===== src/rtl/clk_ctrl_pkg.sv =====
// Shared types and helpers for the clock divider controller.
package clk_ctrl_pkg;

  typedef enum logic [1:0] {
    IDLE = 2'd0,
    RUN  = 2'd1,
    STEP = 2'd2
  } ctrl_state_t;

  // Smallest ratio that still produces a low and a high phase.
  localparam int unsigned MIN_DIV = 2;

  // Requested ratios of 0 or 1 are meaningless; force them up to MIN_DIV.
  function automatic int unsigned clamp_div(input int unsigned d);
    return (d < MIN_DIV) ? MIN_DIV : d;
  endfunction

endpackage


===== src/rtl/clock_divider_ctrl_period_counter.sv =====
// Period counter: counts 0..N-1 and produces registered phase/tick that line up
// with the count value held in the same cycle.
module period_counter #(
  parameter int DIV_W = 8
) (
  input  logic             clkin,
  input  logic             reset,
  input  logic             clear,       // force count to 0 next cycle
  input  logic             enable,      // advance count (wraps after N-1)
  input  logic [DIV_W-1:0] div,         // N in force this cycle
  input  logic [DIV_W-1:0] div_nxt,     // N in force next cycle
  input  logic             active_nxt,  // counting next cycle
  output logic [DIV_W-1:0] cnt,
  output logic             last,        // cnt == N-1 this cycle
  output logic             phase_q,
  output logic             tick_q
);

  logic [DIV_W-1:0] cnt_q, cnt_d;
  logic             phase_d, tick_d;

  // Next count and the phase/tick decode of that next count.
  always_comb begin
    last    = (cnt_q == (div - DIV_W'(1)));
    cnt_d   = cnt_q;
    if (clear)       cnt_d = '0;
    else if (enable) cnt_d = last ? '0 : (cnt_q + DIV_W'(1));
    phase_d = active_nxt && (cnt_d >= (div_nxt >> 1));
    tick_d  = active_nxt && (cnt_d == (div_nxt - DIV_W'(1)));
  end

  // Count and decoded-output registers.
  always_ff @(posedge clkin or posedge reset) begin
    if (reset) begin
      cnt_q   <= '0;
      phase_q <= 1'b0;
      tick_q  <= 1'b0;
    end else begin
      cnt_q   <= cnt_d;
      phase_q <= phase_d;
      tick_q  <= tick_d;
    end
  end

  assign cnt = cnt_q;

endmodule


===== src/rtl/clock_divider_ctrl.sv =====
// Clock divider controller: IDLE/RUN/STEP sequencing, ratio update handshake
// applied only at period boundaries, and a completed-period counter.
module clock_divider_ctrl
  import clk_ctrl_pkg::*;
#(
  parameter int DIV_W       = 8,
  parameter int DEFAULT_DIV = 4,
  parameter int PCNT_W      = 16
) (
  input  logic              clkin,
  input  logic              reset,
  input  logic              run,
  input  logic              step,
  input  logic              cfg_valid,
  input  logic [DIV_W-1:0]  cfg_div,
  output logic              cfg_ready,
  output logic              clk_phase,
  output logic              tick,
  output logic              busy,
  output logic [DIV_W-1:0]  cur_div,
  output logic [PCNT_W-1:0] period_count
);

  ctrl_state_t       state_q, state_d;
  logic              pend_v_q, pend_v_d;
  logic [DIV_W-1:0]  pend_div_q, pend_div_d;
  logic [DIV_W-1:0]  cur_div_q, cur_div_d;
  logic [PCNT_W-1:0] period_count_q, period_count_d;
  logic              busy_q, busy_d;

  logic              cnt_last, boundary, cfg_hs, cnt_clear, cnt_en;
  logic [DIV_W-1:0]  cnt;

  period_counter #(.DIV_W(DIV_W)) u_cnt (
    .clkin      (clkin),
    .reset      (reset),
    .clear      (cnt_clear),
    .enable     (cnt_en),
    .div        (cur_div_q),
    .div_nxt    (cur_div_d),
    .active_nxt (busy_d),
    .cnt        (cnt),
    .last       (cnt_last),
    .phase_q    (clk_phase),
    .tick_q     (tick)
  );

  // FSM next state, ratio pipeline and period accounting.
  always_comb begin
    state_d        = state_q;
    pend_v_d       = pend_v_q;
    pend_div_d     = pend_div_q;
    cur_div_d      = cur_div_q;
    period_count_d = period_count_q;
    boundary       = (state_q != IDLE) && cnt_last;
    cfg_hs         = cfg_valid && !pend_v_q;

    unique case (state_q)
      IDLE: begin
        if (run)       state_d = RUN;
        else if (step) state_d = STEP;
      end
      RUN: begin
        if (boundary && !run) state_d = IDLE;
      end
      STEP: begin
        if (boundary) state_d = IDLE;
      end
      default: state_d = IDLE;
    endcase

    if (boundary) period_count_d = period_count_q + PCNT_W'(1);

    // A pending ratio takes effect between periods so no period is ever split.
    if (pend_v_q && ((state_q == IDLE) || boundary)) begin
      cur_div_d = pend_div_q;
      pend_v_d  = 1'b0;
    end
    // Capture only when nothing is pending, so the two branches never overlap.
    if (cfg_hs) begin
      pend_div_d = DIV_W'(clamp_div(32'(cfg_div)));
      pend_v_d   = 1'b1;
    end

    busy_d    = (state_d != IDLE);
    cnt_en    = (state_q != IDLE);
    cnt_clear = (state_q == IDLE) || (state_d == IDLE);
  end

  // Control and configuration registers.
  always_ff @(posedge clkin or posedge reset) begin
    if (reset) begin
      state_q        <= IDLE;
      pend_v_q       <= 1'b0;
      pend_div_q     <= DIV_W'(DEFAULT_DIV);
      cur_div_q      <= DIV_W'(DEFAULT_DIV);
      period_count_q <= '0;
      busy_q         <= 1'b0;
    end else begin
      state_q        <= state_d;
      pend_v_q       <= pend_v_d;
      pend_div_q     <= pend_div_d;
      cur_div_q      <= cur_div_d;
      period_count_q <= period_count_d;
      busy_q         <= busy_d;
    end
  end

  assign cfg_ready    = !pend_v_q;
  assign busy         = busy_q;
  assign cur_div      = cur_div_q;
  assign period_count = period_count_q;

endmodule


===== config.mk =====
export PLATFORM = ihp-sg13g2
export DESIGN_NAME = clock_divider_ctrl
export DESIGN_NICKNAME = d
export VERILOG_FILES = /design/src/rtl/clk_ctrl_pkg.sv /design/src/rtl/clock_divider_ctrl_period_counter.sv /design/src/rtl/clock_divider_ctrl.sv
export SDC_FILE = /design/constraint.sdc
export NUM_CORES = 1
export LEC_CHECK = 0
export BUFFER_PORTS_ARGS = -buffer_cell sg13g2_buf_2
export CAP_MARGIN = 40
export CORE_MARGIN = 17
export CORE_UTILIZATION = 40
export DETAILED_ROUTE_END_ITERATION = 6
export PLACE_DENSITY_LB_ADDON = 0.1
export SLEW_MARGIN = 10
export SYNTH_ARGS = -nofsm -noshare
export SYNTH_HDL_FRONTEND = slang
export SYNTH_HIERARCHICAL = 1
export SYNTH_SLANG_ARGS = --single-unit

===== constraint.sdc =====
create_clock -name clkin -period 3.02 [get_ports clkin]
set_clock_uncertainty 0.1 [all_clocks]
set_input_delay 0.604 -clock clkin [delete_from_list [all_inputs] [get_ports clkin]]
set_output_delay 0.604 -clock clkin [all_outputs]
set_load 0.005 [all_outputs]

===== ihp-sg13g2_excerpts/config.mk =====
# From ihp-sg13g2/config.mk (excerpt)
# The design's config.mk overrides what is set with ?=.
export DONT_USE_CELLS += \
sg13g2_lgcp_1 \
sg13g2_sighold \
sg13g2_slgcp_1 \
sg13g2_dfrbp_2
export IO_PLACER_V ?= Metal2
export IO_PLACER_H ?= Metal3
export MIN_ROUTING_LAYER    ?= Metal2
export MAX_ROUTING_LAYER    ?= Metal5

===== ihp-sg13g2_excerpts/tech.lef =====
# From ihp-sg13g2/lef/sg13g2_tech.lef (excerpt)
LAYER Metal1
  TYPE ROUTING ;
  DIRECTION HORIZONTAL ;
  PITCH 0.42 ;
  WIDTH 0.16 ;
END Metal1
LAYER Metal2
  TYPE ROUTING ;
  DIRECTION VERTICAL ;
  PITCH 0.48 ;
  WIDTH 0.20 ;
END Metal2
LAYER Metal3
  TYPE ROUTING ;
  DIRECTION HORIZONTAL ;
  PITCH 0.42 ;
  WIDTH 0.20 ;
END Metal3
LAYER Metal4
  TYPE ROUTING ;
  DIRECTION VERTICAL ;
  PITCH 0.48 ;
  WIDTH 0.20 ;
END Metal4
LAYER Metal5
  TYPE ROUTING ;
  DIRECTION HORIZONTAL ;
  PITCH 0.42 ;
  WIDTH 0.20 ;
END Metal5
# From ihp-sg13g2/lef/sg13g2_stdcell.lef (excerpt)
SITE CoreSite
  CLASS CORE ;
  SIZE 0.48 BY 3.78 ;
END CoreSite

===== ihp-sg13g2_excerpts/setRC.tcl =====
# From ihp-sg13g2/setRC.tcl (excerpt)
# kohm/um and pF/um, for estimates until the routed wires are extracted.
set_layer_rc -layer Metal2 -resistance 2.53519E-03 -capacitance 1.69121E-04
set_layer_rc -layer Metal3 -resistance 1.54329E-03 -capacitance 1.82832E-04
set_layer_rc -layer Metal4 -resistance 6.31424E-04 -capacitance 1.66454E-04
set_layer_rc -layer Metal5 -resistance 6.84051E-04 -capacitance 8.57431E-05
set_wire_rc -signal -resistance 2.07259E-03 -capacitance 1.73072E-04
set_wire_rc -clock -resistance 2.48603E-03 -capacitance 1.44812E-04

===== ihp-sg13g2_excerpts/cells.lib =====
/* Excerpt of the cell library that the flow read, with its values unchanged. It holds, for a
   selection of cell families, the type with the most instances after synthesis of run 1. Some cells
   of the worst setup path after layout of run 1 are included. Some of that path's arcs have their
   delay table, in full. Where several tables fit an arc's edges, the slowest sets its delay; tables
   that set no delay on this path are left out. Everything else is left out. */
/* ihp-sg13g2/lib/sg13g2_stdcell_typ_1p20V_25C.lib */
library (sg13g2_stdcell_typ_1p20V_25C) {
  delay_model : table_lookup;
  capacitive_load_unit (1,pf);
  leakage_power_unit : "1pW";
  time_unit : "1ns";
  voltage_unit : "1V";
  nom_temperature : 25;
  nom_voltage : 1.2;
  operating_conditions (sg13g2_stdcell_typ_1p20V_25C) {
    process : 1;
    temperature : 25;
    voltage : 1.2;
  }
  lu_table_template (TIMING_DELAY_7x7ds1) {
    variable_1 : input_net_transition;
    variable_2 : total_output_net_capacitance;
  }
  cell (sg13g2_a221oi_1) {
    area : 14.5152;
    pin (Y) {
      direction : "output";
      function : "!((A1*A2)+(B1*B2)+C1)";
      max_capacitance : 0.3;
      timing () {
        related_pin : "B1";
        timing_sense : negative_unate;
        timing_type : combinational;
        when : "(A1 * !A2 * B2 * !C1)";
        cell_rise (TIMING_DELAY_7x7ds1) {
          index_1 ("0.0186, 0.0966, 0.174, 0.3294, 0.6408, 1.263, 2.5074");
          index_2 ("0.001, 0.0234, 0.039, 0.0648, 0.108, 0.18, 0.3");
          values ( \
            "0.0954356, 0.296232, 0.433787, 0.660945, 1.04095, 1.67418, 2.72955", \
            "0.122105, 0.32595, 0.464102, 0.691878, 1.0722, 1.70558, 2.76193", \
            "0.141586, 0.351917, 0.490416, 0.718543, 1.0994, 1.73289, 2.78956", \
            "0.169938, 0.40228, 0.54362, 0.772564, 1.15366, 1.78748, 2.84372", \
            "0.207464, 0.48954, 0.64349, 0.881386, 1.26593, 1.90095, 2.95675", \
            "0.254606, 0.618826, 0.801697, 1.06937, 1.4767, 2.12261, 3.17955", \
            "0.323366, 0.80188, 1.03714, 1.36095, 1.83484, 2.5348, 3.6255" \
          );
        }
      }
    }
    pin (A1) {
      direction : "input";
      capacitance : 0.00296655;
    }
    pin (A2) {
      direction : "input";
      capacitance : 0.00300247;
    }
    pin (B1) {
      direction : "input";
      capacitance : 0.00292453;
    }
    pin (B2) {
      direction : "input";
      capacitance : 0.00302059;
    }
    pin (C1) {
      direction : "input";
      capacitance : 0.0028559;
    }
  }
  cell (sg13g2_buf_2) {
    area : 9.072;
    pin (X) {
      direction : "output";
      function : "A";
      max_capacitance : 0.6;
      timing () {
        related_pin : "A";
        timing_sense : positive_unate;
        timing_type : combinational;
        cell_fall (TIMING_DELAY_7x7ds1) {
          index_1 ("0.0186, 0.0966, 0.174, 0.3294, 0.6408, 1.263, 2.5074");
          index_2 ("0.001, 0.0468, 0.078, 0.1296, 0.216, 0.36, 0.6");
          values ( \
            "0.0610477, 0.122568, 0.157706, 0.215185, 0.311077, 0.470558, 0.736255", \
            "0.0973287, 0.160149, 0.195372, 0.252816, 0.348678, 0.508213, 0.773823", \
            "0.121182, 0.185907, 0.221283, 0.278717, 0.374545, 0.533945, 0.799671", \
            "0.154834, 0.224317, 0.259635, 0.317004, 0.4127, 0.572011, 0.837483", \
            "0.200369, 0.278554, 0.314848, 0.371552, 0.466412, 0.625818, 0.890958", \
            "0.25536, 0.348347, 0.386094, 0.442896, 0.537948, 0.696205, 0.961124", \
            "0.323575, 0.436744, 0.478766, 0.539276, 0.635419, 0.794093, 1.05872" \
          );
        }
      }
    }
    pin (A) {
      direction : "input";
      capacitance : 0.00261926;
    }
  }
  cell (sg13g2_dfrbpq_1) {
    area : 48.9888;
    cell_leakage_power : 510.516;
    pin (Q) {
      direction : "output";
      function : "IQ";
      max_capacitance : 0.3;
    }
    pin (CLK) {
      direction : "input";
      capacitance : 0.00276968;
    }
    pin (D) {
      direction : "input";
      capacitance : 0.00141962;
    }
    pin (RESET_B) {
      direction : "input";
      capacitance : 0.00508666;
    }
    ff (IQ,IQN) {
      clear : "RESET_B'";
      clocked_on : "CLK";
      next_state : "D";
    }
  }
  cell (sg13g2_inv_1) {
    area : 5.4432;
    cell_leakage_power : 63.0032;
    pin (Y) {
      direction : "output";
      function : "!(A)";
      max_capacitance : 0.3;
    }
    pin (A) {
      direction : "input";
      capacitance : 0.00286745;
    }
  }
  cell (sg13g2_inv_4) {
    area : 10.8864;
    pin (Y) {
      direction : "output";
      function : "!(A)";
      max_capacitance : 1.2;
      timing () {
        related_pin : "A";
        timing_sense : negative_unate;
        timing_type : combinational;
        cell_rise (TIMING_DELAY_7x7ds1) {
          index_1 ("0.0186, 0.0966, 0.174, 0.3294, 0.6408, 1.263, 2.5074");
          index_2 ("0.001, 0.0936, 0.156, 0.2592, 0.432, 0.72, 1.2");
          values ( \
            "0.01671, 0.0844096, 0.127816, 0.19952, 0.319393, 0.519524, 0.852236", \
            "0.031066, 0.126824, 0.17191, 0.243966, 0.363921, 0.563875, 0.897199", \
            "0.0379709, 0.16034, 0.210845, 0.285806, 0.406411, 0.6062, 0.939507", \
            "0.0459545, 0.212193, 0.275806, 0.363018, 0.491678, 0.694287, 1.02737", \
            "0.0547583, 0.287164, 0.373185, 0.487323, 0.642389, 0.864387, 1.20605", \
            "0.0626853, 0.384039, 0.507319, 0.662527, 0.868879, 1.14411, 1.53181", \
            "0.0663318, 0.503964, 0.678712, 0.903827, 1.19042, 1.56368, 2.05668" \
          );
        }
      }
    }
    pin (A) {
      direction : "input";
      capacitance : 0.0112211;
    }
  }
  cell (sg13g2_nor2_1) {
    area : 7.2576;
    cell_leakage_power : 82.9235;
    pin (Y) {
      direction : "output";
      function : "!(A+B)";
      max_capacitance : 0.3;
    }
    pin (A) {
      direction : "input";
      capacitance : 0.00304068;
    }
    pin (B) {
      direction : "input";
      capacitance : 0.00291906;
    }
  }
  cell (sg13g2_o21ai_1) {
    area : 9.072;
    cell_leakage_power : 126.64;
    pin (Y) {
      direction : "output";
      function : "!((A1+A2)*B1)";
      max_capacitance : 0.3;
    }
    pin (A1) {
      direction : "input";
      capacitance : 0.00337155;
    }
    pin (A2) {
      direction : "input";
      capacitance : 0.0033406;
    }
    pin (B1) {
      direction : "input";
      capacitance : 0.00320963;
    }
  }
}

==> Cells and area after synthesis of run 1, for the excerpt's cell types <==
{ "synth_cells_by_type": {"columns": ["cell_type", "count", "total_area_um2"], "rows": [
  ["dfrbpq_1", 46, 2253.5],
  ["nor2_1", 32, 232.2],
  ["inv_1", 25, 136.1],
  ["o21ai_1", 23, 208.7],
  ["a221oi_1", 9, 130.6],
  ["buf_2", 2, 18.1],
  ["inv_4", 1, 10.9],
  ["other types (26)", 185, 2126.4],
  ["all cells", 323, 5116.5]
]} }

==> Slew, load and delay along the final worst setup path of run 1 <==
Loads are pin plus wire capacitance. Wire resistance can move a delay away from a plain table lookup.
{ "layout_launch": {"path_type": "register to register", "launch_clk_at_ns": 0.2248} }
{ "layout_path_arcs": {"columns": ["cell_type", "arc", "edges", "input_wire_delay_ns", "in_slew_ns", "load_pF", "arc_delay_ns", "out_arrival_ns"], "rows": [
  ["dfrbpq_1", "CLK -> Q", "rise -> rise", 0.0000, 0.0448, 0.0168, 0.2151, 0.4398],
  ["inv_2", "A -> Y", "rise -> fall", 0.0001, 0.0763, 0.0258, 0.0705, 0.5105],
  ["nor4_2", "B -> Y", "fall -> rise", 0.0002, 0.0558, 0.0184, 0.2233, 0.7341],
  ["nand2_1", "B -> Y", "rise -> fall", 0.0003, 0.2095, 0.0076, 0.1165, 0.8509],
  ["mux2_1", "S -> X", "fall -> fall", 0.0001, 0.0749, 0.0053, 0.1430, 0.9940],
  ["or4_1", "A -> X", "fall -> fall", 0.0001, 0.0415, 0.0191, 0.2640, 1.2581],
  ["inv_4", "A -> Y", "fall -> rise", 0.0003, 0.0965, 0.0306, 0.0614, 1.3198],
  ["inv_1", "A -> Y", "rise -> fall", 0.0004, 0.0499, 0.0084, 0.0484, 1.3686],
  ["a21o_2", "A1 -> X", "fall -> fall", 0.0000, 0.0366, 0.0422, 0.1908, 1.5594],
  ["mux2_1", "S -> X", "fall -> fall", 0.0014, 0.0925, 0.0115, 0.1680, 1.7288],
  ["buf_2", "A -> X", "fall -> fall", 0.0001, 0.0596, 0.0324, 0.1223, 1.8512],
  ["buf_2", "A -> X", "fall -> fall", 0.0008, 0.0623, 0.0201, 0.1072, 1.9592],
  ["or2_1", "A -> X", "fall -> fall", 0.0001, 0.0435, 0.0035, 0.1094, 2.0687],
  ["a221oi_1", "B1 -> Y", "fall -> rise", 0.0000, 0.0307, 0.0061, 0.1457, 2.2145],
  ["a21oi_1", "A2 -> Y", "rise -> fall", 0.0001, 0.1464, 0.0055, 0.1069, 2.3215],
  ["a21o_1", "A2 -> X", "fall -> fall", 0.0001, 0.0677, 0.0053, 0.1328, 2.4543],
  ["a221oi_1", "C1 -> Y", "fall -> rise", 0.0001, 0.0336, 0.0099, 0.1326, 2.5870],
  ["nand4_1", "D -> Y", "rise -> fall", 0.0001, 0.1850, 0.0044, 0.1572, 2.7443],
  ["nand4_1", "B -> Y", "fall -> rise", 0.0000, 0.1108, 0.0025, 0.0684, 2.8128]
]} }
{ "layout_capture": {"arrival_ns": 2.8128, "t_required_ns": 3.0314, "slack_ns": 0.2185} }

==> results list, run 1 <==
- The slowest stage of the critical path belongs to the cell sg13g2_or4_1.
* Maximum buffer depth of the clock tree: 2
- The min-delay analysis places its worst path in the category reg2reg.
- Number of warnings printed during yosys synthesis: 4
* Io pins: 41
* Core Footprint: ~12000 µm²
* Capturing element type of the critical path: flop
- Vertical extent of the die: about 150 µm
- Of the post-synthesis cell area, the part taken by muxes is roughly 6.7%.
- Die width: ~150 µm
- The worst path uses 92.8% of the clock period.
- Once the floorplan was initialized, standard cells occupied 41.4% of the core.
- By startpoint and endpoint, the worst setup path is classified as reg2reg.
* Number of antenna violations at the first check in global routing: 0
- The setup check on the worst reg-to-reg path leaves a slack of 0.22 ns.
* Compound-Gate Fraction of Synth Area: 10.7%
* Max-Slew Margin vs Limit: 86.2%
- Fraction of the yosys area taken by sequential cells: roughly 44%
- The finished layout holds 390 standard cells, fillers aside.
- The routed layout has roughly 2.5k vias.
- Entering global routing, the biggest net connects 9 pins.
- Highest Clock Rate: 0.357 GHz
- Routed length on Metal2: 5350 µm
* Total clock sinks: 46
- Number of levels the H-tree was split into: 3
- Library cell with the highest instance count after synthesis: sg13g2_dfrbpq_1
- Leakage power figure: 439 nW
- After detailed routing, the total wire length is 9760 µm.
- The synthesized netlist devotes 8.23% of its cell area to XOR and XNOR gates.
- Worst Reg2Reg Path Length in Cells: 18
- Prevailing post-synth register cell: sg13g2_dfrbpq_1
- Max-fanout violation count: 0
- Count of TritonRoute iterations in the first routing pass: 4
* Leading post-synthesis cells by cell area: sg13g2_dfrbpq_1 (44%), sg13g2_mux2_1 (6.7%), sg13g2_xnor2_1 (5.1%)
- Tmin final: 2.80 ns
- By area, the combinational part of the netlist is dominated by simple AND/OR/NAND/NOR gates.
- Of all cell types, the one taking the most synthesized area is sg13g2_dfrbpq_1.
* Seq cells post-synth: 46
* Fin. max-slew vios: 0
* Post-route antenna net violation count: 0
- Fraction of layout instances using a drive strength above 1: between 10% and 20%
* Total nets after synthesis: roughly 340
- After clock tree synthesis, the clock-pin slew on the worst setup and hold paths is 0.05 ns.
- Power density over the cells: roughly 420 nW/µm²
- A synthesized cell averages 15.8 µm².
- Worst hold stages: 1
- Largest stage delay on the critical path: 0.26 ns
- The congestion estimate from routability-driven global placement came to 0.493.
- Commonest cells post-synth: sg13g2_dfrbpq_1 (46), sg13g2_nor2_1 (32), sg13g2_inv_1 (25)
- Setup crit start kind: flop
- 0 antenna diodes ended up in the layout.
* Routed wl Metal4: ~160 µm
* Largest driver fanout on the critical path: 8
- Maximum vdd drop: 3.54 mV
- The die covers about 22000 µm².
* Cell breakdown of the critical path: inv_2, nor4_2, nand2_1, mux2_1, or4_1, inv_4, inv_1, a21o_2, mux2_1, buf_2, buf_2, or2_1, a221oi_1, a21oi_1, a21o_1, a221oi_1, nand4_1, nand4_1
* Cell variety after synth: 33
- Total overflow reported by the global router: 0
- Setup violations remaining at the end of the flow were counted as 0.
- Vias in the first global route: 2593
- Buffers inserted during clock tree synthesis total 9.
- Area fraction of the dominant cell type after synthesis: 44.0%
- The count of final hold-check violations came to 0.
* Area of the mapped netlist: 5120 µm²
* TritonCTS clock tree: done
- Post-placement cell count: 374
* Total track usage: 6.41%
* # rows: 29
* Half-perimeter wire length after detailed placement: about 7700 µm
- Clock latency on the worst-skew pair, taken at its later pin, is 0.23 ns.
- After routing the design area is 5730 µm².
- Placed cell area: 5520 µm²
- DR vias/cell: 6.28
* Post-route DRC violation count: 0
- Synthesis handed over a netlist of 323 instances.
- Number of maximum-capacitance violations: 0
- At the worst endpoint, the arrival time is 2.81 ns.
- Result of the run: finished clean
- For this block, the initial DRC count from the detailed router was just under 100.
- Layout area overhead: 11.9%
- Setup repair after global routing missed its margin: yes
- The net count of the finished layout is 403.
- For the pin with the worst max-slew slack, the measured transition is 0.345 ns.
- Global-route wire length before repair: 15900 µm
- The flow inserted 0 tap cells.
- After detailed routing, the average wire length per cell comes to 25.0 µm.
- For the worst setup path, the data required time is 3.03 ns.
- Detailed routing placed a total of 4250 µm of wire on Metal3.
* Post-synthesis simple-gate area fraction: between 20% and 30%
- IO buf count: 40
* Root Buffer: sg13g2_buf_4
cells by family after synthesis:
kind of cell,count (synthesis)
AND/OR/NAND/NOR,138
AO/OA/AOI/OAI,52
XOR/XNOR,29
flip-flops,46
multiplexers,19
buffers and inverters,39
cells in the final DEF (no fill, tap or decap), types with 3 or more instances in the layout:
| cell | instances |
|---|---|
| sg13g2_a21oi_1 | 11 |
| sg13g2_a221oi_1 | 9 |
| sg13g2_a22oi_1 | 3 |
| sg13g2_and2_1 | 7 |
| sg13g2_and3_1 | 4 |
| sg13g2_buf_1 | 25 |
| sg13g2_buf_2 | 44 |
| sg13g2_buf_4 | 9 |
| sg13g2_dfrbpq_1 | 46 |
| sg13g2_inv_1 | 26 |
| sg13g2_mux2_1 | 19 |
| sg13g2_nand2_1 | 23 |
| sg13g2_nand2b_1 | 9 |
| sg13g2_nand3_1 | 13 |
| sg13g2_nand3b_1 | 5 |
| sg13g2_nand4_1 | 9 |
| sg13g2_nor2_1 | 31 |
| sg13g2_nor2b_1 | 8 |
| sg13g2_nor3_1 | 11 |
| sg13g2_nor4_1 | 4 |
| sg13g2_nor4_2 | 4 |
| sg13g2_o21ai_1 | 23 |
| sg13g2_or2_1 | 5 |
| sg13g2_xnor2_1 | 18 |
| sg13g2_xor2_1 | 11 |
stage by stage:
stage / util (%) / setup WS [ns] / setup TNS [ns] / power, mW / hold WS, ns
2_1_floorplan: - / 0.316 / 0 / 1.87 / 0.168
3_3_place_gp: 44.7 / 0.0429 / 0 / 2.13 / 0.178
3_5_place_dp: 44.7 / 0.0112 / 0 / 2.13 / 0.175
4_1_cts: 45.9 / 0.132 / 0 / 2.39 / 0.191
5_1_grt: 46.3 / -0.0425 / -0.0449 / 2.56 / 0.208
6_report: 46.3 / 0.219 / 0 / 2.39 / 0.187
flip-flops by register name, indices dropped and copies added (netlist names):
name / cells
busy: 1
cur_div: 8
pend_div_q: 8
pend_v_q: 1
period_count: 16
state_q: 2
u_cnt/cnt: 8
u_cnt/phase_q: 1
u_cnt/tick_q: 1
routing by layer:
| layer | global-route usage [%] | up-vias | part of all wire [%] |
|---|---|---|---|
| Metal2 | 16.3 | 1130 | 55 |
| Metal3 | 10.1 | 41 | 44 |
| Metal4 | 0 | 0 | 1.6 |
| Metal5 | 0 | - | 0 |
| Metal1 | - | 1280 | - |
final timing paths:
| kind | from | end |
|---|---|---|
| setup reg to reg | cur_div[2] | u_cnt/phase_q |
| min in group asynchronous | reset | u_cnt/cnt[3] |
| hold reg to reg | period_count[15] | period_count[15] |
| hold / removal | period_count[15] | period_count[15] |
| setup / recovery | cur_div[2] | u_cnt/phase_q |
| max in group asynchronous | reset | period_count[13] |
layout make-up:
type | count | area [µm²]
Fill cell | 754 | 6640
Multi-Input combinational cell | 238 | 2600
Sequential cell | 46 | 2250
Timing Repair Buffer | 69 | 581
Inverter | 26 | 149
Clock buffer | 9 | 131
Clock inverter | 2 | 10.9
worst max-delay path, delay by kind of cell (launching register included):
family | cells | cell delay, ns
AO/OA/AOI/OAI | 5 | 0.71
AND/OR/NAND/NOR | 6 | 0.94
buffers and inverters | 5 | 0.41
multiplexers | 2 | 0.31
flip-flops | 1 | 0.22
power breakdown:
part / internal, mW / switching [mW]
clock: 0.112 / 0.136
combinational: 0.448 / 0.535
sequential: 1.05 / 0.107
what timing repair did:
action                     CTS  global route
setup endpoints to repair    1             2
hold buffers                 0             0
gates resized for setup      1             5
setup buffers                0             5
pin swaps                    0             5
Note: power is estimated with default switching activity, not from simulation.
==> run 2: changes to the inputs <==
--- a/config.mk
+++ b/config.mk
@@ -5,6 +5,7 @@
 export SDC_FILE = /design/constraint.sdc
 export NUM_CORES = 1
 export LEC_CHECK = 0
+export ABC_AREA = 1
 export BUFFER_PORTS_ARGS = -buffer_cell sg13g2_buf_2
 export CAP_MARGIN = 40
 export CORE_MARGIN = 17
==> run 2 against run 1 <==
Compared with the run above:
- maximum frequency up 4.9%
- register-to-register slack better by 0.13 ns
- non-clock buffer count down 17
- synthesized area down 11%
- utilization up 1.2 points
- global-route usage down 0.82 points
- worst setup slack better by 0.13 ns
- critical path type unchanged
- largest cell class is now registers
- largest power group unchanged
==> results list, run 2 <==
- Final layout net count: 379 (-6.0%)
- Fraction of the yosys area taken by sequential cells: 49.6% (+5.5 points)
* Largest stage delay on the critical path: 0.22 ns (-0.04 ns)
- Compound-Gate Fraction of Synth Area: 6.86% (-3.8 points)
- Layout area overhead: 13.0%
- The number of failing setup endpoints in the final timing report is 0 (unchanged).
- Core Footprint: 10800 µm² (-12%)
- WP data required: 3.02 ns (about the same)
- The tap cell count was 0 (unchanged).
* Commonest cells post-synth: sg13g2_inv_1 (49), sg13g2_dfrbpq_1 (46), sg13g2_nand2_1 (44)
* Commonest non-fill, non-tap cells in the layout: sg13g2_inv_1 (51), sg13g2_dfrbpq_1 (46), sg13g2_nand2_1 (44)
- Cell variety after synth: 25 (-24%)
* Sum of buffers and inverters on the critical path: 4 (-1)
- The total routing resource utilization after global routing came to 5.59% (-0.82 points).
- Fin util: 47.5% (+1.2 points)
- Largest register FFs: 16 (unchanged)
- Total number of vias: 1975 (-19%)
- The detail-routed net length per standard cell is 21.0 µm (-16%).
- The DRC marker count from the first detailed-route iteration was 100 (+1.0%).
- The clock input transition at the sequential cells of the worst setup and hold paths came to 0.04 ns (about the same).
- The die area came to 19800 µm² (-8.6%).
- The total power density per cell area is 414 nW/µm² (-0.85%).
- Post-synthesis share of cell area spent on xor and xnor gates: 9.26% (+1.0 points)
- The hold buffer count at CTS was 0 (unchanged).
* Crit-path leading delay family: simple AND/OR/NAND/NOR gates
* Number of antenna violations at the first check in global routing: 0 (unchanged)
* Cell breakdown of the critical path: nor2_2, nand3_1, nor2_2, nand2_2, nor2_1, nor2_1, nor2_1, and2_1, inv_2, a21oi_2, buf_1, nor2_1, a21oi_1, inv_1, inv_1, nand2_1, nor3_2, nand3_1, nand2b_1, nand2b_1, o21ai_1, a221oi_1, nand2_1, nor3_1
- The sequential cell area in the final layout was 2250 µm² (unchanged).
- The flop and latch count out of synthesis is 46 (unchanged).
- The remaining global-route overflow was 0 (unchanged).
- Number of warnings printed during yosys synthesis: 4 (unchanged)
- Largest driver fanout on the critical path: 7 (-1)
- The post-synthesis area per instance was 14.9 µm² (-5.9%).
* Total detailed-routing wirelength: 7670 µm (-21%)
* Vertical extent of the die: 141 µm (-4.4%)
* DR vias/cell: 5.40 (-14%)
- Library cell with the highest instance count after synthesis: sg13g2_inv_1
* Number of standard cells after synthesis: 305 (-5.6%)
* Number of levels the H-tree was split into: 3 (unchanged)
- Cell seen most often among critical-path stages: sg13g2_nor2_1
- Commonest non-fill, non-tap cell in the layout: sg13g2_inv_1
- Arrival time reported for the critical path endpoint: 2.67 ns (-0.14 ns)
- On the critical path, the stage with the largest delay is an instance of sg13g2_dfrbpq_1.
- The worst ir drop on vdd is 4.80 mV (+35%).
* Post-placement cell count: 354 (-5.3%)
* Prevailing post-synth register cell: sg13g2_dfrbpq_1
* Setup crit start kind: flop
- TritonCTS built the clock tree.
- Setup repair after global routing missed its margin: no
- The iteration count of the initial detailed-routing pass came to 4 (unchanged).
* Post-route DRC violation count: 0 (unchanged)
- # rows: 27 (-6.9%)
- Max-Slew Margin vs Limit: 87.8% (+1.5 points)
- Post-synthesis simple-gate area fraction: 27.2% (+2.4 points)
- Result of the run: finished clean
* Fin. max-slew vios: 0 (unchanged)
- The number of standard cells in the final layout excluding fillers came to 366 (-6.2%).
- Leading post-synthesis cells by cell area: sg13g2_dfrbpq_1 (50%), sg13g2_nand2_1 (7.0%), sg13g2_xnor2_1 (6.7%)
- Capturing element type of the critical path: flop
- Highest Clock Rate: 0.374 GHz (+4.9%)
- Worst hold margin: 0.192 ns (+0.00510 ns)
- Number of filler cells placed in the layout: 659 (-13%)
- Final-report hold violation count: 0 (unchanged)
- Die width: 141 µm (-4.4%)
- Total length of routed Metal3 wires: 3150 µm (-26%)
- Fraction of layout instances using a drive strength above 1: 20.2% (+3.6 points)
- The clock tree buffer depth is 2 (unchanged).
* IO buf count: 40 (unchanged)
- The initial core utilization came to 42.0% (+0.62 points).
- The count of clock tree sinks is 46 (unchanged).
* Critical setup path kind: reg2reg
* Mux cell area share after synthesis: 0.798% (-5.9 points)
- Area fraction of the dominant cell type after synthesis: 49.6% (+5.5 points)
* Tmin final: 2.67 ns (-0.130 ns)
- Crit share post-route: 88.4% (-4.3 points)
- Maximum number of pins on one net before global-route repair: 9 (unchanged)
* Transition at the pin with the smallest max-transition slack: 0.307 ns (-0.0384 ns)
- The I/O pin total was 41 (unchanged).
* Clock Latency Late Sink: 0.23 ns (about the same)
* Routed wl Metal4: 204 µm (+28%)
- Main combinational cell family by area after synthesis: simple AND/OR/NAND/NOR gates
- The max-capacitance violation count is 0 (unchanged).
- The remaining antenna violation count came to 0 (unchanged).
- Area of the mapped netlist: 4550 µm² (-11%)
- Vias in the first global route: 2040 (-21%)
- The multi-input gate area in the final layout is 2010 µm² (-23%).
- The estimated wirelength of the detail-placed design was 6210 µm (-20%).
* Final-layout setup total negative slack: 0 ns (unchanged)
- The synthesized design spends more area on one cell type than any other, namely sg13g2_dfrbpq_1.
- The sum of routed wire segments on Metal2 is 4320 µm (-19%).
- The number of diodes added for antenna fixing is 0 (unchanged).
- In this run the clock root is driven by a sg13g2_buf_4.
- The number of max-fanout violations in the final report was 0 (unchanged).
- Placer Congestion: 0.490 (-0.61%)
- Leakage power figure: 376 nW (-14%)
- Global-route wire length before repair: 12200 µm (-23%)
- The post-synth net total was 318 (-5.4%).
- The number of buffers created by CTS is 9 (unchanged).
- Min-Delay Path Class: reg2reg
-- run 2: changes by cell type in the layout (fill, tap and decap cells not counted), sizes merged, moves of 7 or more --
| cell | previous run | this run |
|---|---|---|
| nor4 | 8 | 1 |
| nor2 | 32 | 41 |
| o21ai | 23 | 10 |
| a221oi | 9 | 1 |
| mux2 | 19 | 2 |
| nand2 | 23 | 53 |
| inv | 28 | 52 |
| buf | 78 | 61 |
-- run 2: where the power goes --
group / internal [mW] / switching [mW] / total [mW]
sequential: 1.05 / 0.0798 / 1.13
combinational: 0.327 / 0.431 / 0.758
clock: 0.111 / 0.128 / 0.240
-- run 2: layout make-up --
type	count	area share [%]
clock buffers	9	2.54
clock inverters	2	0.212
inverters	50	5.33
multi-input cells	207	39.2
flip-flops and latches	46	43.9
repair buffers	52	8.90
-- run 2: layer usage --
metal	vias to the layer above	track usage [%]	part of all wire [%]
Metal1	1118	-	-
Metal2	827	14.8	56
Metal3	30	8.26	41
Metal4	0	0.0941	2.7
Metal5	-	0	0
-- run 2: timing repair --
item                                    4_1_cts  5_1_grt
endpoints found under the setup margin        0        1
setup buffers                                 0        1
resized for setup                             0        1
-- run 2: path summary, 6_finish.rpt --
path                                    to            start  slack (ns)  cells past startpoint
setup / recovery              u_cnt/tick_q       cur_div[1]        0.35                     24
hold / removal             period_count[5]  period_count[5]        0.19                      1
setup reg to reg              u_cnt/tick_q       cur_div[1]        0.35                     24
hold reg to reg            period_count[5]  period_count[5]        0.19                      1
max in group asynchronous    pend_div_q[5]            reset        1.68                      4
min in group asynchronous    u_cnt/phase_q            reset        0.51                      2
-- run 2: cells by family (layout without fill, tap and decap cells) --
family / after synthesis / count (layout)
XOR/XNOR: 29 / 29
buffers and inverters: 52 / 113
multiplexers: 2 / 2
AO/OA/AOI/OAI: 32 / 32
flip-flops: 46 / 46
AND/OR/NAND/NOR: 144 / 144
-- run 2: through the flow --
| stage | cell area (µm²) | power, mW | setup slack (ns) |
|---|---|---|---|
| after global placement | 4980 | 1.90 | 0.377 |
| final | 5140 | 2.13 | 0.349 |
| after global routing | 5140 | 2.27 | 0.0132 |
| after floorplan | 4550 | 1.69 | 0.511 |
| after CTS | 5120 | 2.14 | 0.245 |
| after detailed placement | 4980 | 1.90 | 0.278 |
==> run 3: changes to the inputs <==
--- a/config.mk
+++ b/config.mk
@@ -11,6 +11,7 @@
 export CORE_MARGIN = 17
 export CORE_UTILIZATION = 40
 export DETAILED_ROUTE_END_ITERATION = 6
+export MAX_ROUTING_LAYER = Metal4
 export PLACE_DENSITY_LB_ADDON = 0.1
 export SLEW_MARGIN = 10
 export SYNTH_ARGS = -nofsm -noshare
==> run 3 against run 2 <==
Compared with the run above:
- clock power about the same
- critical endpoint unchanged
- maximum frequency decreased by 0.11%
- count of clock-buffer cells in the layout unchanged
- hold slack about the same
- largest cell class unchanged
- worst setup slack got worse by 0.0029 ns
- highest routed layer unchanged
- utilization unchanged
==> results list, run 3 (synthesis results as in run 2) <==
- The cell total after placement came to 354 (unchanged).
- STA classifies the critical path endpoint as a flop.
- The standby leakage power is 376 nW (unchanged).
* Post-route antenna net violation count: 0 (unchanged)
* Wire length per cell: 21.1 µm (+0.52%)
* Total length of routed Metal3 wires: 3180 µm (+0.73%)
- The total number of placement rows came to 27 (unchanged).
* Number of clock buffers inserted by TritonCTS: 9 (unchanged)
* Routed wl Metal4: 126 µm (-38%)
- Fin. max-slew vios: 0 (unchanged)
- The max-capacitance violation count is 0 (unchanged).
* Tmin final: 2.67 ns (+0.00288 ns)
- Die width: 141 µm (unchanged)
- TritonCTS clock tree: done
* Worst Reg2Reg Path Length in Cells: 24 (unchanged)
* Placer Congestion: 0.606 (+24%)
- Total detailed-routing wirelength: 7710 µm (+0.52%)
- Setup crit start kind: flop
- Critical setup path kind: reg2reg
- Worst hold margin: 0.192 ns (+0.0000120 ns)
- Max-fanout violation count: 0 (unchanged)
* Maximum buffer depth of the clock tree: 2 (unchanged)
- The total non-filler cell area in the finished layout came to 5140 µm² (unchanged).
* DRC violation total after the first TritonRoute iteration: 97 (-3.0%)
- IO buf count: 40 (unchanged)
* Core Footprint: 10800 µm² (unchanged)
- Power density over the cells: 414 nW/µm² (+0.11%)
- The min-delay analysis places its worst path in the category reg2reg.
* Number of levels the H-tree was split into: 3 (unchanged)
- Layout area overhead: 13.0% (unchanged)
- The remaining global-route overflow came to 0 (unchanged).
- Maximum number of pins on one net before global-route repair: 9 (unchanged)
* Final-report hold violation count: 0 (unchanged)
- The standard cell area after detailed placement was 4980 µm² (unchanged).
* Arrival time reported for the critical path endpoint: 2.68 ns (about the same)
- The number of cells traversed by the worst hold path was 1 (unchanged).
* Layout Cells excl Fill: 366 (unchanged)
- The number of flip-flops in the largest register came to 16 (unchanged).
- Commonest non-fill, non-tap cell in the layout: sg13g2_inv_1
* Commonest non-fill, non-tap cells in the layout: sg13g2_inv_1 (51), sg13g2_dfrbpq_1 (46), sg13g2_nand2_1 (44)
- The number of antenna violations at the first check in global routing is 0 (unchanged).
* Clock transition at the registers of the reported paths: 0.04 ns (about the same)
- Fraction of layout instances using a drive strength above 1: 20.2% (unchanged)
- Half-perimeter wire length after detailed placement: 6210 µm (unchanged)
* Total number of vias: 1969 (-0.30%)
- The flow ran to the end, and the final reports show no timing, DRC or antenna violations.
- The first-pass GRT wire length was 12200 µm (about the same).
* Number of filler cells placed in the layout: 659 (unchanged)
* DR vias/cell: 5.38 (-0.30%)
- Final layout net count: 379 (unchanged)
- Max-Slew Margin vs Limit: 87.9% (+0.11 points)
- The final cycle utilization of the critical path came to 88.5% (+0.095 points).
- The number of failing setup endpoints in the final timing report was 0 (unchanged).
* Total die area: 19800 µm² (unchanged)
* Count of TritonRoute iterations in the first routing pass: 4 (unchanged)
- The total power of the final layout came to 2.13 mW (+0.11%).
- The via count of the first global-routing pass is 2050 (+0.49%).
- Root Buffer: sg13g2_buf_4
* Total clock sinks: 46 (unchanged)
- The tap cell count was 0 (unchanged).
- The fmax is 0.374 GHz (-0.11%).
* WP data required: 3.02 ns (about the same)
- The number of diodes added for antenna fixing is 0 (unchanged).
- Initial Util: 42.0% (unchanged)
- The sum of routed wire segments on Metal2 is 4410 µm (+2.2%).
- The total routing resource utilization after global routing was 7.79% (+2.2 points).
- Clock Latency Late Sink: 0.23 ns (about the same)
- Io pins: 41 (unchanged)
* Vertical extent of the die: 141 µm (unchanged)
- Largest driver fanout on the critical path: 7 (unchanged)
- Post-route DRC violation count: 0 (unchanged)
* Setup repair after global routing missed its margin: no
* Transition at the pin with the smallest max-transition slack: 0.304 ns (-0.00281 ns)
- Maximum vdd drop: 4.79 mV (about the same)
- Top routing layer in use: Metal4
- The aggregate negative setup slack came to 0 ns (unchanged).
## run 3: cell counts in the layout (fill, tap and decap cells not counted)
No cell type changed its count.
## run 3: power by group
part	internal [mW]	switching, mW
clock	0.111	0.129
combinational	0.327	0.432
sequential	1.05	0.0805
total	1.49	0.641
## run 3: path summary, 6_finish.rpt
kind                                 start              end  slack [ns]
hold / removal             period_count[5]  period_count[5]        0.19
min in group asynchronous            reset    u_cnt/phase_q        0.51
setup reg to reg                cur_div[1]     u_cnt/tick_q        0.35
setup / recovery                cur_div[1]     u_cnt/tick_q        0.35
max in group asynchronous            reset    pend_div_q[5]        1.68
hold reg to reg            period_count[5]  period_count[5]        0.19
## run 3: critical path, cell delays in order (launching register included)
cell	delay, ns
sg13g2_dfrbpq_1	0.22
sg13g2_nor2_2	0.11
sg13g2_nand3_1	0.18
sg13g2_nor2_2	0.09
sg13g2_nand2_2	0.07
sg13g2_nor2_1	0.07
sg13g2_nor2_1	0.05
sg13g2_nor2_1	0.08
sg13g2_and2_1	0.11
sg13g2_inv_2	0.05
sg13g2_a21oi_2	0.15
sg13g2_buf_1	0.15
sg13g2_nor2_1	0.05
sg13g2_a21oi_1	0.07
sg13g2_inv_1	0.06
sg13g2_inv_1	0.05
sg13g2_nand2_1	0.11
sg13g2_nor3_2	0.13
sg13g2_nand3_1	0.14
sg13g2_nand2b_1	0.08
sg13g2_nand2b_1	0.08
sg13g2_o21ai_1	0.05
sg13g2_a221oi_1	0.11
sg13g2_nand2_1	0.08
sg13g2_nor3_1	0.08
## run 3: through the flow
step	worst slack [ns]	util, %
floorplan	0.511	-
global placement	0.377	46.0
detailed placement	0.278	46.0
CTS	0.245	47.3
global route	0.0149	47.5
finish	0.346	47.5
## run 3: metal layers
layer / GRT usage (%) / up-vias
Metal1: - / 1115
Metal5: - / -
Metal4: 0.0941 / 0
Metal2: 14.7 / 833
Metal3: 8.42 / 21
## run 3: timing repair
action                     CTS  global route
resized for setup            0             1
setup endpoints to repair    0             1
setup buffers                0             1
hold buffers                 0             0
## run 3: final cells by class
cell class	count	area [µm²]	share of cell area, %
clock buffer	9	131	2.54
clock inverter	2	10.9	0.212
inverter	50	274	5.33
multi-input combinational	207	2010	39.2
sequential	46	2250	43.9
timing repair buffer	52	457	8.90
